--- src/rtl/ram_arb_pkg.sv ---
// Shared types and constants for the two-port RAM arbiter.
package ram_arb_pkg;

   localparam int unsigned RAM_ADDR_W = 16;
   localparam int unsigned RAM_DATA_W = 32;

   localparam logic PORT_FETCH = 1'b0;
   localparam logic PORT_DATA  = 1'b1;

   typedef enum logic [1:0] {
      IDLE   = 2'd0,
      ACCESS = 2'd1,
      RESP   = 2'd2
   } ram_arb_state_t;

endpackage

--- src/rtl/ram_arb_pick.sv ---
// Combinational 2-way grant picker.
// RAM_ARB_ROUND_ROBIN_EN selects round-robin tie-break; default is fixed port-0 priority.
module ram_arb_pick
   import ram_arb_pkg::*;
(
`ifdef RAM_ARB_ROUND_ROBIN_EN
   input  logic last_i,
`endif
   input  logic p0_req_i,
   input  logic p1_req_i,
   output logic any_o,
   output logic grant_o
);

   always_comb begin
      any_o   = p0_req_i | p1_req_i;
      grant_o = PORT_FETCH;
      if (p0_req_i && p1_req_i) begin
`ifdef RAM_ARB_ROUND_ROBIN_EN
         // On a tie the port not served last wins.
         grant_o = ~last_i;
`else
         grant_o = PORT_FETCH;
`endif
      end else if (p1_req_i) begin
         grant_o = PORT_DATA;
      end
   end

endmodule

--- src/rtl/ram_arbiter_2port.sv ---
// Two-requester arbiter/sequencer for RAM_32bit_16aline: IDLE -> ACCESS -> RESP per access.
// RAM_ARB_ROUND_ROBIN_EN enables round-robin arbitration with a last-served register.
module ram_arbiter_2port
   import ram_arb_pkg::*;
#(
   parameter int unsigned ADDR_W = RAM_ADDR_W,
   parameter int unsigned DATA_W = RAM_DATA_W
) (
   input  logic              clk,
   input  logic              reset,
   input  logic              p0_req,
   input  logic              p0_is_write,
   input  logic [ADDR_W-1:0] p0_address,
   input  logic [DATA_W-1:0] p0_in,
   output logic              p0_ack,
   output logic [DATA_W-1:0] p0_out,
   input  logic              p1_req,
   input  logic              p1_is_write,
   input  logic [ADDR_W-1:0] p1_address,
   input  logic [DATA_W-1:0] p1_in,
   output logic              p1_ack,
   output logic [DATA_W-1:0] p1_out,
   output logic [ADDR_W-1:0] ram_address,
   output logic [DATA_W-1:0] ram_in,
   output logic              ram_is_write,
   input  logic [DATA_W-1:0] ram_out
);

   ram_arb_state_t    state_q, state_d;
   logic              sel_q, sel_d;
   logic              p0_ack_q, p0_ack_d;
   logic              p1_ack_q, p1_ack_d;
   logic [DATA_W-1:0] p0_out_q, p0_out_d;
   logic [DATA_W-1:0] p1_out_q, p1_out_d;
   logic              any_req;
   logic              grant;

`ifdef RAM_ARB_ROUND_ROBIN_EN
   logic last_q, last_d;
`endif

   ram_arb_pick u_pick (
`ifdef RAM_ARB_ROUND_ROBIN_EN
      .last_i   (last_q),
`endif
      .p0_req_i (p0_req),
      .p1_req_i (p1_req),
      .any_o    (any_req),
      .grant_o  (grant)
   );

   always_ff @(posedge clk or posedge reset) begin
      if (reset) begin
         state_q  <= IDLE;
         sel_q    <= PORT_FETCH;
         p0_ack_q <= 1'b0;
         p1_ack_q <= 1'b0;
         p0_out_q <= '0;
         p1_out_q <= '0;
`ifdef RAM_ARB_ROUND_ROBIN_EN
         last_q   <= PORT_FETCH;
`endif
      end else begin
         state_q  <= state_d;
         sel_q    <= sel_d;
         p0_ack_q <= p0_ack_d;
         p1_ack_q <= p1_ack_d;
         p0_out_q <= p0_out_d;
         p1_out_q <= p1_out_d;
`ifdef RAM_ARB_ROUND_ROBIN_EN
         last_q   <= last_d;
`endif
      end
   end

   // RAM controls are decoded from state so reset kills a write immediately.
   always_comb begin
      state_d      = state_q;
      sel_d        = sel_q;
      p0_ack_d     = 1'b0;
      p1_ack_d     = 1'b0;
      p0_out_d     = p0_out_q;
      p1_out_d     = p1_out_q;
      ram_address  = p0_address;
      ram_in       = p0_in;
      ram_is_write = 1'b0;
`ifdef RAM_ARB_ROUND_ROBIN_EN
      last_d       = last_q;
`endif
      unique case (state_q)
         IDLE: begin
            if (any_req) begin
               sel_d   = grant;
               state_d = ACCESS;
            end
         end
         ACCESS: begin
            if (sel_q == PORT_DATA) begin
               ram_address  = p1_address;
               ram_in       = p1_in;
               ram_is_write = p1_is_write;
               p1_out_d     = ram_out;
               p1_ack_d     = 1'b1;
            end else begin
               ram_address  = p0_address;
               ram_in       = p0_in;
               ram_is_write = p0_is_write;
               p0_out_d     = ram_out;
               p0_ack_d     = 1'b1;
            end
`ifdef RAM_ARB_ROUND_ROBIN_EN
            last_d  = sel_q;
`endif
            state_d = RESP;
         end
         RESP: begin
            state_d = IDLE;
         end
         default: begin
            state_d = IDLE;
         end
      endcase
   end

   assign p0_ack = p0_ack_q;
   assign p1_ack = p1_ack_q;
   assign p0_out = p0_out_q;
   assign p1_out = p1_out_q;

endmodule

--- config.mk ---
export PLATFORM = ihp-sg13g2
export DESIGN_NAME = ram_arbiter_2port
export DESIGN_NICKNAME = d
export VERILOG_FILES = /design/src/rtl/ram_arb_pkg.sv /design/src/rtl/ram_arb_pick.sv /design/src/rtl/ram_arbiter_2port.sv
export SDC_FILE = /design/constraint.sdc
export NUM_CORES = 1
export LEC_CHECK = 0
export ABC_AREA = 1
export BUFFER_PORTS_ARGS = -buffer_cell sg13g2_buf_2
export CORE_UTILIZATION = 45
export DETAILED_ROUTE_END_ITERATION = 10
export PLACE_DENSITY = 0.93
export SYNTH_ARGS = -nofsm -noshare
export SYNTH_HDL_FRONTEND = slang
export SYNTH_SLANG_ARGS = --single-unit
--- constraint.sdc ---
create_clock -name clk -period 3.4 [get_ports clk]
set_input_delay 0.68 -clock clk [delete_from_list [all_inputs] [get_ports clk]]
set_output_delay 0.68 -clock clk [all_outputs]
set_load 0.01 [all_outputs]
==> metrics.yaml, run 1 <==
outcome:
  failed_checks: "max-fanout violations"
  run_status: "finished, violations left"
detailed_routing:
  drtIter0Drc: 237
  avgRoutedWirePerCell_um: 26.2
  drt-pass1-iter-count: 4
  via_total_after_detailed_routing: 4118
  drc_violation_count_after_routing: 0
  wl_um: 19900
  postRouteAntennaNets: 0
  vias_per_cell: 5.43
worst_setup_path:
  critical_path_destination: "ram_address[0]"
  regToRegStartpoint: "sel_q"
  timing.critical_path.depth: 9
  required_time_worst_endpoint_ns: 2.72
  worstSetupStartpoint: "state_q[0]"
  critPathCaptureType: "primary output"
  timing.critical_path.slowest_cell_delay_ns: 0.22
  worst_path_max_delay_cell: "sg13g2_dfrbpq_1"
  worst-path-max-fanout: 8
  arrival_time_reported_for_the_critical_path_endpoint_ns: 1.69
  worst_r2r_path_depth: 8
  worstReg2RegEnd: "p0_out[7]"
  crit_family: "buffers and inverters"
  cell_repeated_most_along_the_worst_path: "sg13g2_buf_1"
  setup.worst_path.class: "flop to primary output"
  regToRegSetupSlack_ns: 1.91
  timing.critical_path.from_type: "flop"
  crit_buf_inv: 6
  crit_path_cell_trace: "inv_2 -> nor2_2 -> buf_1 -> buf_1 -> buf_1 -> buf_1 -> nand3_1 -> nand2_1 -> buf_2"
timing:
  slew_viol_final: 0
  period_needed_ns: 2.37
  final.setup_skew_ns: 0.00543
  fanout_violations: 1
  max_slew.worst_pin.slew_ns: 0.253
  final-hold-violation-count: 0
  grt_setup_unrepaired: "no"
  totalNegativeSetupSlack_ns: 0
  relSlewSlack_pct: 89.9
  timing.fmax_mhz: 421
  setup_viol: 0
  period_share_pct: 69.8
  postLayoutSetupSlackWorst_ns: 1.03
floorplanning:
  taps: 0
  chipHeight_um: 157
  floorplan.rows: 31
  floorplan.die_area_mm2: 0.0246
  core_mm2: 0.0142
  die-width_um: 157
  top_level_ports: 249
  start_util_pct: 47.0
finish:
  post_route_cells_drive_above_1_share_pct: 35.4
  final_design_area_excluding_fillers_mm2: 0.00929
  layout.nets: 883
  synthToLayoutAreaGrowth_pct: 39.0
  n_antenna_cell: 0
synth:
  post_synth_inst_count: 462
  netlist.area_leader.share_pct: 50.6
  synth-compound-area-share_pct: 0.272
  postSynth.topFlopCell: "sg13g2_dfrbpq_1"
  post_synth_xor_area_fraction_pct: 0
  post_synth_most_frequent_cells: "sg13g2_nand2_1 (227), sg13g2_nand3_1 (115), sg13g2_dfrbpq_1 (69), sg13g2_buf_2 (11), sg13g2_buf_1 (10)"
  largest_family_of_logic_cells_by_synthesized_area: "simple AND/OR/NAND/NOR gates"
  post_synth_main_area_contributors: "sg13g2_dfrbpq_1 (51%), sg13g2_nand2_1 (25%), sg13g2_nand3_1 (16%)"
  seq_area_frac_synth_pct: 50.6
  synth.yosys.warnings: 1
  synthMostInstantiatedCell: "sg13g2_nand2_1"
  yosys.area.top_type: "sg13g2_dfrbpq_1"
  yosys_register_bits: 69
  synth_cell_types: 16
  syn_avg_cell_area_um2: 14.5
  syn_nets: 596
  mappedNetlistArea_mm2: 0.00668
  muxShareOfSynthArea_pct: 0
  simple_gate_area_share_of_the_yosys_netlist_pct: 40.8
power:
  p_clk_share_pct: 15.4
  leakage_nw: 374
  comb_power_share_pct: 37.9
  worst_ir_drop_vdd_mv: 7.84
  p_int_mw: 2.60
  p_switching_mw: 1.23
  power_density_mw_per_mm2: 412
  sw_frac_of_total_pct: 32.2
  p_seq_share_pct: 46.7
cts:
  cts-root-to-sink-buffers: 2
  clock-root-buffer: "sg13g2_buf_4"
  post_cts.resized_instances: 0
  ctsHtreeMaxLevel: 4
  cts_buffers: 17
  cts.sink_count: 69
  cts.reportedPaths.clkPinSlew_ns: 0.03
  tritoncts_clock_tree: "done"
  clock_latency_ns: 0.33
  cts_setup_buffers: 0
  hold_buffers: 0
global_route:
  grt_use_total_pct: 10.9
  antenna_found_initial: 0
  vias_in_the_first_global_route: 4257
  maximum_number_of_pins_on_one_net_before_global_route_repair: 17
  wire_length_of_the_first_global_routing_pass_um: 30000
  grt_overflow: 0
placement:
  routability_congestion: 0.629
  port_buffers: 248
  place.detailed.hpwl_um: 16700
  post_dp_cell_area_mm2: 0.00884
  preCtsSetupSlack_ns: 1.37
worst_hold_path:
  worst_min_path_class: "flop to flop"
job:
  maxCapViolations: 0
-- flip-flops by register name (all words and copies together), names as in the netlist --
| signal | count |
|---|---|
| p0_ack | 1 |
| sel_q | 1 |
| p1_out | 32 |
| state_q | 2 |
| p0_out | 32 |
| p1_ack | 1 |
-- per-layer routing --
layer,share of wire (%),GRT usage (%),up-vias,wire (µm)
Metal2,52,27.3,1870,10300
Metal3,45,17.0,127,8880
Metal1,-,-,2121,-
Metal4,3.5,0.501,0,699
Metal5,0,0,-,0
-- area by class of cell --
class	instances	area [µm²]
clock inverters	11	59.9
repair buffers	306	2670
fillers	721	4940
flip-flops and latches	69	3380
multi-input cells	348	2740
inverters	7	45.4
clock buffers	17	392
-- per-stage QoR --
| step | utilization [%] | hold slack [ns] | power (mW) | instances |
|---|---|---|---|---|
| 3_5_place_dp | 62.1 | 0.277 | 3.25 | 730 |
| 6_report | 65.3 | 0.286 | 3.83 | 758 |
| 4_1_cts | 65.3 | 0.287 | 3.86 | 758 |
| 5_1_grt | 65.3 | 0.310 | 4.08 | 758 |
| 3_3_place_gp | 62.1 | 0.274 | 3.17 | 730 |
| 2_1_floorplan | - | 0.284 | 2.66 | 462 |
-- kinds of logic (layout without fill, tap and decap cells) --
| logic type | Yosys count | count (layout) |
|---|---|---|
| buffers and inverters | 45 | 341 |
| AND/OR/NAND/NOR | 346 | 346 |
| AO/OA/AOI/OAI | 2 | 2 |
| flip-flops | 69 | 69 |
-- how the worst min path moves through the flow --
stage	end	cells past startpoint	start	slack (ns)
after CTS	p0_out[8]	2	p0_out[8]	0.29
after detailed placement	p0_out[8]	2	p0_out[8]	0.28
after global placement	p0_out[14]	2	p0_out[14]	0.27
final	p0_out[8]	2	p0_out[8]	0.29
after global routing	p0_out[19]	2	p0_out[19]	0.31
after floorplan	p0_ack	1	state_q[1]	0.28
-- worst register-to-register path, delay by kind of cell (launching register included) --
kind / cells / stage delay, ns
DFF: 1 / 0.24
and+or+nand+nor: 3 / 0.36
buffers and inverters: 5 / 0.77
-- placed cells by master, fill, tap and decap left out, drive strengths merged --
cell and instances:
dfrbpq 69, inv 18, nor3 1, buf 323
nand3 115, nor2 3, nand2 227, a21oi 1
o21ai 1
-- power groups by stage --
stage | registers, mW | clock network [mW] | logic, mW
3_5_place_dp | 1.80 | 0 | 1.45
2_1_floorplan | 1.84 | 0 | 0.819
3_3_place_gp | 1.78 | 0 | 1.40
4_1_cts | 1.79 | 0.600 | 1.47
6_report | 1.79 | 0.590 | 1.45
5_1_grt | 1.82 | 0.636 | 1.62
Note: power is estimated with default switching activity, not from simulation.
==> run 2: changes to the inputs <==
- ABC_AREA: 1 -> 0
- CORE_UTILIZATION: 45 -> 44
- clock period: 3.4 -> 2.5 ns (I/O delays scaled with it)
==> metrics.yaml, run 2 <==
worst_setup_path:
  critPathCaptureType: "primary output"
  timing.critical_path.from_type: "flop"
  required_time_worst_endpoint_ns: 2.00
  setup.worst_path.class: "flop to primary output"
  arrival_time_reported_for_the_critical_path_endpoint_ns: 1.45
  worst-path-max-fanout: 8
  regToRegStartpoint: "state_q[1]"
  worstSetupStartpoint: "state_q[1]"
floorplanning:
  chipHeight_um: 152
  start_util_pct: 45.5
  core_mm2: 0.0132
  taps: 0
  floorplan.rows: 30
  top_level_ports: 249
  die-width_um: 152
  floorplan.die_area_mm2: 0.0231
power:
  sw_frac_of_total_pct: 24.3
  p_clk_share_pct: 16.1
  worst_ir_drop_vdd_mv: 6.47
  comb_power_share_pct: 34.8
  p_int_mw: 3.77
  power_density_mw_per_mm2: 590
  p_seq_share_pct: 49.1
  leakage_nw: 377
  p_switching_mw: 1.21
cts:
  ctsHtreeMaxLevel: 4
  clock_latency_ns: 0.33
  cts.sink_count: 69
  post_cts.resized_instances: 0
  cts_setup_buffers: 0
  tritoncts_clock_tree: "done"
  cts.reportedPaths.clkPinSlew_ns: 0.03
  cts-root-to-sink-buffers: 2
  hold_buffers: 0
  cts_buffers: 17
  clock-root-buffer: "sg13g2_buf_4"
timing:
  grt_setup_unrepaired: "no"
  totalNegativeSetupSlack_ns: 0
  setup_viol: 0
  fanout_violations: 1
  final.setup_skew_ns: 0.00276
  max_slew.worst_pin.slew_ns: 0.248
  timing.fmax_mhz: 513
  slew_viol_final: 0
  period_needed_ns: 1.95
  relSlewSlack_pct: 90.1
  period_share_pct: 78.0
  final-hold-violation-count: 0
  postLayoutSetupSlackWorst_ns: 0.549
detailed_routing:
  total_routed_wire_length_on_the_metal2_layer_um: 8220
  metal3_length_um: 8040
  drt-pass1-iter-count: 4
  vias_per_cell: 5.30
  drtIter0Drc: 99
  via_total_after_detailed_routing: 2640
  metal4_wirelength_um: 129
  avgRoutedWirePerCell_um: 32.9
  postRouteAntennaNets: 0
  drc_violation_count_after_routing: 0
  wl_um: 16400
synth:
  post_synth_inst_count: 207
  postSynth.topFlopCell: "sg13g2_dfrbpq_1"
  post_synth_main_area_contributors: "sg13g2_dfrbpq_1 (56%), sg13g2_mux2_1 (33%), sg13g2_buf_16 (6.8%)"
  syn_avg_cell_area_um2: 29.1
  post_synth_most_frequent_cells: "sg13g2_mux2_1 (109), sg13g2_dfrbpq_1 (69), sg13g2_buf_16 (9)"
  mappedNetlistArea_mm2: 0.00602
  yosys_register_bits: 69
  seq_area_frac_synth_pct: 56.2
  synthMostInstantiatedCell: "sg13g2_mux2_1"
  netlist.area_leader.share_pct: 56.2
  synth_cell_types: 15
  synth.yosys.warnings: 1
  syn_nets: 341
  yosys.area.top_type: "sg13g2_dfrbpq_1"
outcome:
  run_status: "finished, violations left"
  failed_checks: "max-fanout violations"
finish:
  mostFrequentLayoutCell: "sg13g2_buf_2"
  layout.nets: 623
  utilization_pct: 63.8
  mostFrequentLayoutCells: "sg13g2_buf_2 (249), sg13g2_mux2_1 (109), sg13g2_dfrbpq_1 (69)"
  post_route_cells_drive_above_1_share_pct: 54.8
  synthToLayoutAreaGrowth_pct: 40.2
  n_antenna_cell: 0
global_route:
  maximum_number_of_pins_on_one_net_before_global_route_repair: 17
  wire_length_of_the_first_global_routing_pass_um: 23800
  antenna_found_initial: 0
  grt_overflow: 0
  grt_use_total_pct: 9.45
  vias_in_the_first_global_route: 3008
job:
  maxCapViolations: 0
worst_hold_path:
  worst_min_path_class: "flop to flop"
  worst_hold_startpoint: "state_q[0]"
placement:
  place.detailed.hpwl_um: 14000
  port_buffers: 248
  routability_congestion: 0.694
  preCtsSetupSlack_ns: 0.869
[run 2: cell count changes after synthesis, moves of 2 or more]
cell / previous run / this run
sg13g2_buf_1: 10 / 0
sg13g2_a21oi_1: 1 / 3
sg13g2_mux2_2: 0 / 3
sg13g2_nand3_1: 115 / 0
sg13g2_nand2_1: 227 / 1
sg13g2_buf_4: 9 / 0
sg13g2_buf_8: 7 / 3
sg13g2_buf_2: 11 / 0
sg13g2_mux2_1: 0 / 109
sg13g2_inv_1: 5 / 2
sg13g2_buf_16: 1 / 9
[run 2: power groups by stage]
| stage | combinational, mW | clock, mW | sequential [mW] |
|---|---|---|---|
| final | 1.73 | 0.801 | 2.45 |
| after global routing | 1.86 | 0.866 | 2.49 |
| after CTS | 1.76 | 0.812 | 2.45 |
| after detailed placement | 1.75 | 0 | 2.46 |
| after global placement | 1.70 | 0 | 2.44 |
| after floorplan | 1.09 | 0 | 2.54 |
[run 2: metal layers]
metal	vias to the layer above	part of all wire (%)	global-route usage, %
Metal4	0	0.79	0
Metal1	1377	-	-
Metal5	-	0	0
Metal2	1223	50	22.0
Metal3	40	49	16.4
[run 2: final cells by class]
type                    count  area, µm²
repair buffers            275       2450
multi-input cells         123       2140
clock inverters            11       59.9
clock buffers              17        392
fillers                   615       4790
inverters                   3       18.1
flip-flops and latches     69       3380
[run 2: cell families after synthesis]
kind of cell / Yosys count / share of synthesized area [%]
AOI/OAI and AO/OA: 3 / 0.452
buffers and inverters: 15 / 8.26
DFF: 69 / 56.2
muxes: 112 / 33.9
and+or+nand+nor: 8 / 1.27
[run 2: final timing paths]
kind,to,slack (ns),depth (start not counted)
setup / recovery,ram_in[10],0.55,7
hold / removal,state_q[1],0.31,2
min in group asynchronous,p1_out[2],0.49,2
hold reg to reg,state_q[1],0.31,2
max in group asynchronous,p0_out[6],1.48,4
setup reg to reg,p1_out[29],1.16,7
[run 2: metrics by stage]
stage	power (mW)	hold WS [ns]	area [µm²]	cells
final	4.98	0.307	8440	498
after global routing	5.22	0.305	8440	498
after CTS	5.02	0.314	8440	498
after detailed placement	4.21	0.304	7990	470
after global placement	4.14	0.290	7990	470
after floorplan	3.63	0.279	6020	207
[run 2: critical path, cell delays in order, from the launching register on]
cell             delay (ns)
sg13g2_dfrbpq_1        0.17
sg13g2_nand2b_2        0.13
sg13g2_inv_2           0.04
sg13g2_nand2_2         0.13
sg13g2_buf_1           0.22
sg13g2_buf_2           0.19
sg13g2_mux2_1          0.16
sg13g2_buf_2           0.09
==> run 3: changes to the inputs <==
- ABC_AREA: 0 -> 1
- CORE_UTILIZATION: 44 -> 41
- PLACE_DENSITY: 0.93 -> 0.89
- clock period: 2.5 -> 1.7 ns (I/O delays scaled with it)
==> metrics.yaml, run 3 (synthesis results as in run 1) <==
outcome:
  run_status: "finished, violations left"
  failed_checks: "max-fanout violations"
worst_hold_path:
  worst_hold_startpoint: "ram_out[18]"
  min_delay_path_depth: 3
  worst_min_path_class: "primary input to flop"
  holdPathEnd: "p1_out[18]"
global_route:
  grt_use_total_pct: 9.91
  grt_overflow: 0
  vias_in_the_first_global_route: 4138
  antenna_found_initial: 0
  maximum_number_of_pins_on_one_net_before_global_route_repair: 17
  wire_length_of_the_first_global_routing_pass_um: 29400
worst_setup_path:
  worstReg2RegEnd: "p0_out[9]"
  setup.worst_path.class: "flop to primary output"
  required_time_worst_endpoint_ns: 1.36
  regToRegSetupSlack_ns: 0.45
  critPathCaptureType: "primary output"
  regToRegStartpoint: "sel_q"
  timing.critical_path.from_type: "flop"
  worst-path-max-fanout: 8
  arrival_time_reported_for_the_critical_path_endpoint_ns: 1.25
  worst_r2r_path_depth: 7
power:
  comb_power_share_pct: 39.2
  total_power_mw: 7.78
  p_switching_mw: 2.49
  power_density_mw_per_mm2: 824
  p_seq_share_pct: 45.6
  p_int_mw: 5.28
  sw_frac_of_total_pct: 32.1
  worst_ir_drop_vdd_mv: 10.8
  p_clk_share_pct: 15.2
  leakage_nw: 470
floorplanning:
  floorplan.die_area_mm2: 0.0265
  start_util_pct: 42.1
  taps: 0
  floorplan.rows: 33
  die-width_um: 163
  core_mm2: 0.0159
  top_level_ports: 249
  chipHeight_um: 163
detailed_routing:
  avgRoutedWirePerCell_um: 25.6
  metal4_wirelength_um: 522
  drtIter0Drc: 216
  wl_um: 19700
  total_routed_wire_length_on_the_metal2_layer_um: 10700
  drt-pass1-iter-count: 4
  metal3_length_um: 8460
  drc_violation_count_after_routing: 0
  postRouteAntennaNets: 0
  vias_per_cell: 5.35
  via_total_after_detailed_routing: 4124
finish:
  regArea_mm2: 0.00338
  synthToLayoutAreaGrowth_pct: 41.2
  n_antenna_cell: 0
  mostFrequentLayoutCell: "sg13g2_buf_2"
  multi_input_area_mm2: 0.00274
  utilization_pct: 59.5
  post_route_cells_drive_above_1_share_pct: 37.7
  layout.nets: 896
  final.fill_count: 849
  layoutNonFillerInstCount: 771
  mostFrequentLayoutCells: "sg13g2_buf_2 (269), sg13g2_nand2_1 (227), sg13g2_nand3_1 (115)"
timing:
  totalNegativeSetupSlack_ns: 0
  fanout_violations: 1
  finalHoldWorstSlack_ns: 0.187
  relSlewSlack_pct: 87.8
  period_share_pct: 93.7
  final-hold-violation-count: 0
  final.setup_skew_ns: 0.00461
  period_needed_ns: 1.59
  timing.fmax_mhz: 628
  slew_viol_final: 0
  max_slew.worst_pin.slew_ns: 0.306
  setup_viol: 0
cts:
  tritoncts_clock_tree: "done"
  ctsHtreeMaxLevel: 4
  clock_latency_ns: 0.33
  clock-root-buffer: "sg13g2_buf_4"
  cts-root-to-sink-buffers: 2
  cts.reportedPaths.clkPinSlew_ns: 0.03
  cts.sink_count: 69
  cts_buffers: 17
placement:
  routability_congestion: 0.631
  dp.cells: 739
  place.detailed.hpwl_um: 16600
  port_buffers: 248
job:
  maxCapViolations: 0
==> run 3: cell count changes in the layout (fill, tap and decap cells not counted), moves of 2 or more <==
| cell | previous run | this run |
|---|---|---|
| sg13g2_inv_1 | 13 | 15 |
| sg13g2_mux2_1 | 109 | 0 |
| sg13g2_a21oi_1 | 3 | 1 |
| sg13g2_buf_2 | 249 | 269 |
| sg13g2_nand2_1 | 1 | 227 |
| sg13g2_nand3_1 | 0 | 115 |
| sg13g2_mux2_2 | 3 | 0 |
| sg13g2_buf_1 | 26 | 49 |
==> run 3: worst max-delay path, cell delays in order, from the launching register on <==
cell and delay [ns]:
sg13g2_dfrbpq_1 0.21, sg13g2_inv_1 0.06, sg13g2_nand3_1 0.16, sg13g2_buf_2 0.15, sg13g2_buf_2 0.12, sg13g2_nand2_1 0.05
sg13g2_nand2_1 0.07, sg13g2_buf_2 0.10
==> run 3: cell type report <==
| class | count | area share [%] |
|---|---|---|
| clock inverter | 11 | 0.635 |
| timing repair buffer | 319 | 29.8 |
| clock buffer | 17 | 4.15 |
| multi-input combinational | 348 | 29.1 |
| inverter | 7 | 0.500 |
| sequential | 69 | 35.8 |
==> run 3: metrics by stage <==
step	instance area, µm²	setup WS (ns)
CTS	9380	0.00977
global route	9430	-0.00502
floorplan	6680	0.554
global placement	8910	0.370
finish	9430	0.106
detailed placement	8910	0.278
==> run 3: worst max path at each step <==
stage	start	endpoint	slack [ns]
2_1_floorplan	reset	p0_ack	0.55
3_3_place_gp	sel_q	ram_in[7]	0.37
3_5_place_dp	sel_q	ram_in[13]	0.28
4_1_cts	sel_q	ram_in[13]	0.01
5_1_grt	state_q[1]	ram_address[1]	-0.005
6_report	state_q[1]	ram_address[1]	0.11
==> run 3: repair_timing <==
| item | CTS | global route |
|---|---|---|
| setup endpoints to repair | 27 | 44 |
| hold buffers | 0 | 0 |
| setup buffers | 2 | 2 |
| gates resized for setup | 2 | 19 |
==> run 3: layer usage <==
layer,vias to the layer above,track usage [%],share of wire (%)
Metal4,0,0,2.6
Metal3,116,15.0,43
Metal2,1863,25.9,54
Metal1,2145,-,-
Metal5,-,0,0
==> run 3: power by group through the flow <==
stage / logic, mW / registers, mW / clock network (mW)
after CTS: 3.01 / 3.55 / 1.20
after floorplan: 1.64 / 3.67 / 0
final: 3.05 / 3.55 / 1.18
after global routing: 3.38 / 3.61 / 1.27
after detailed placement: 2.98 / 3.57 / 0
after global placement: 2.86 / 3.54 / 0
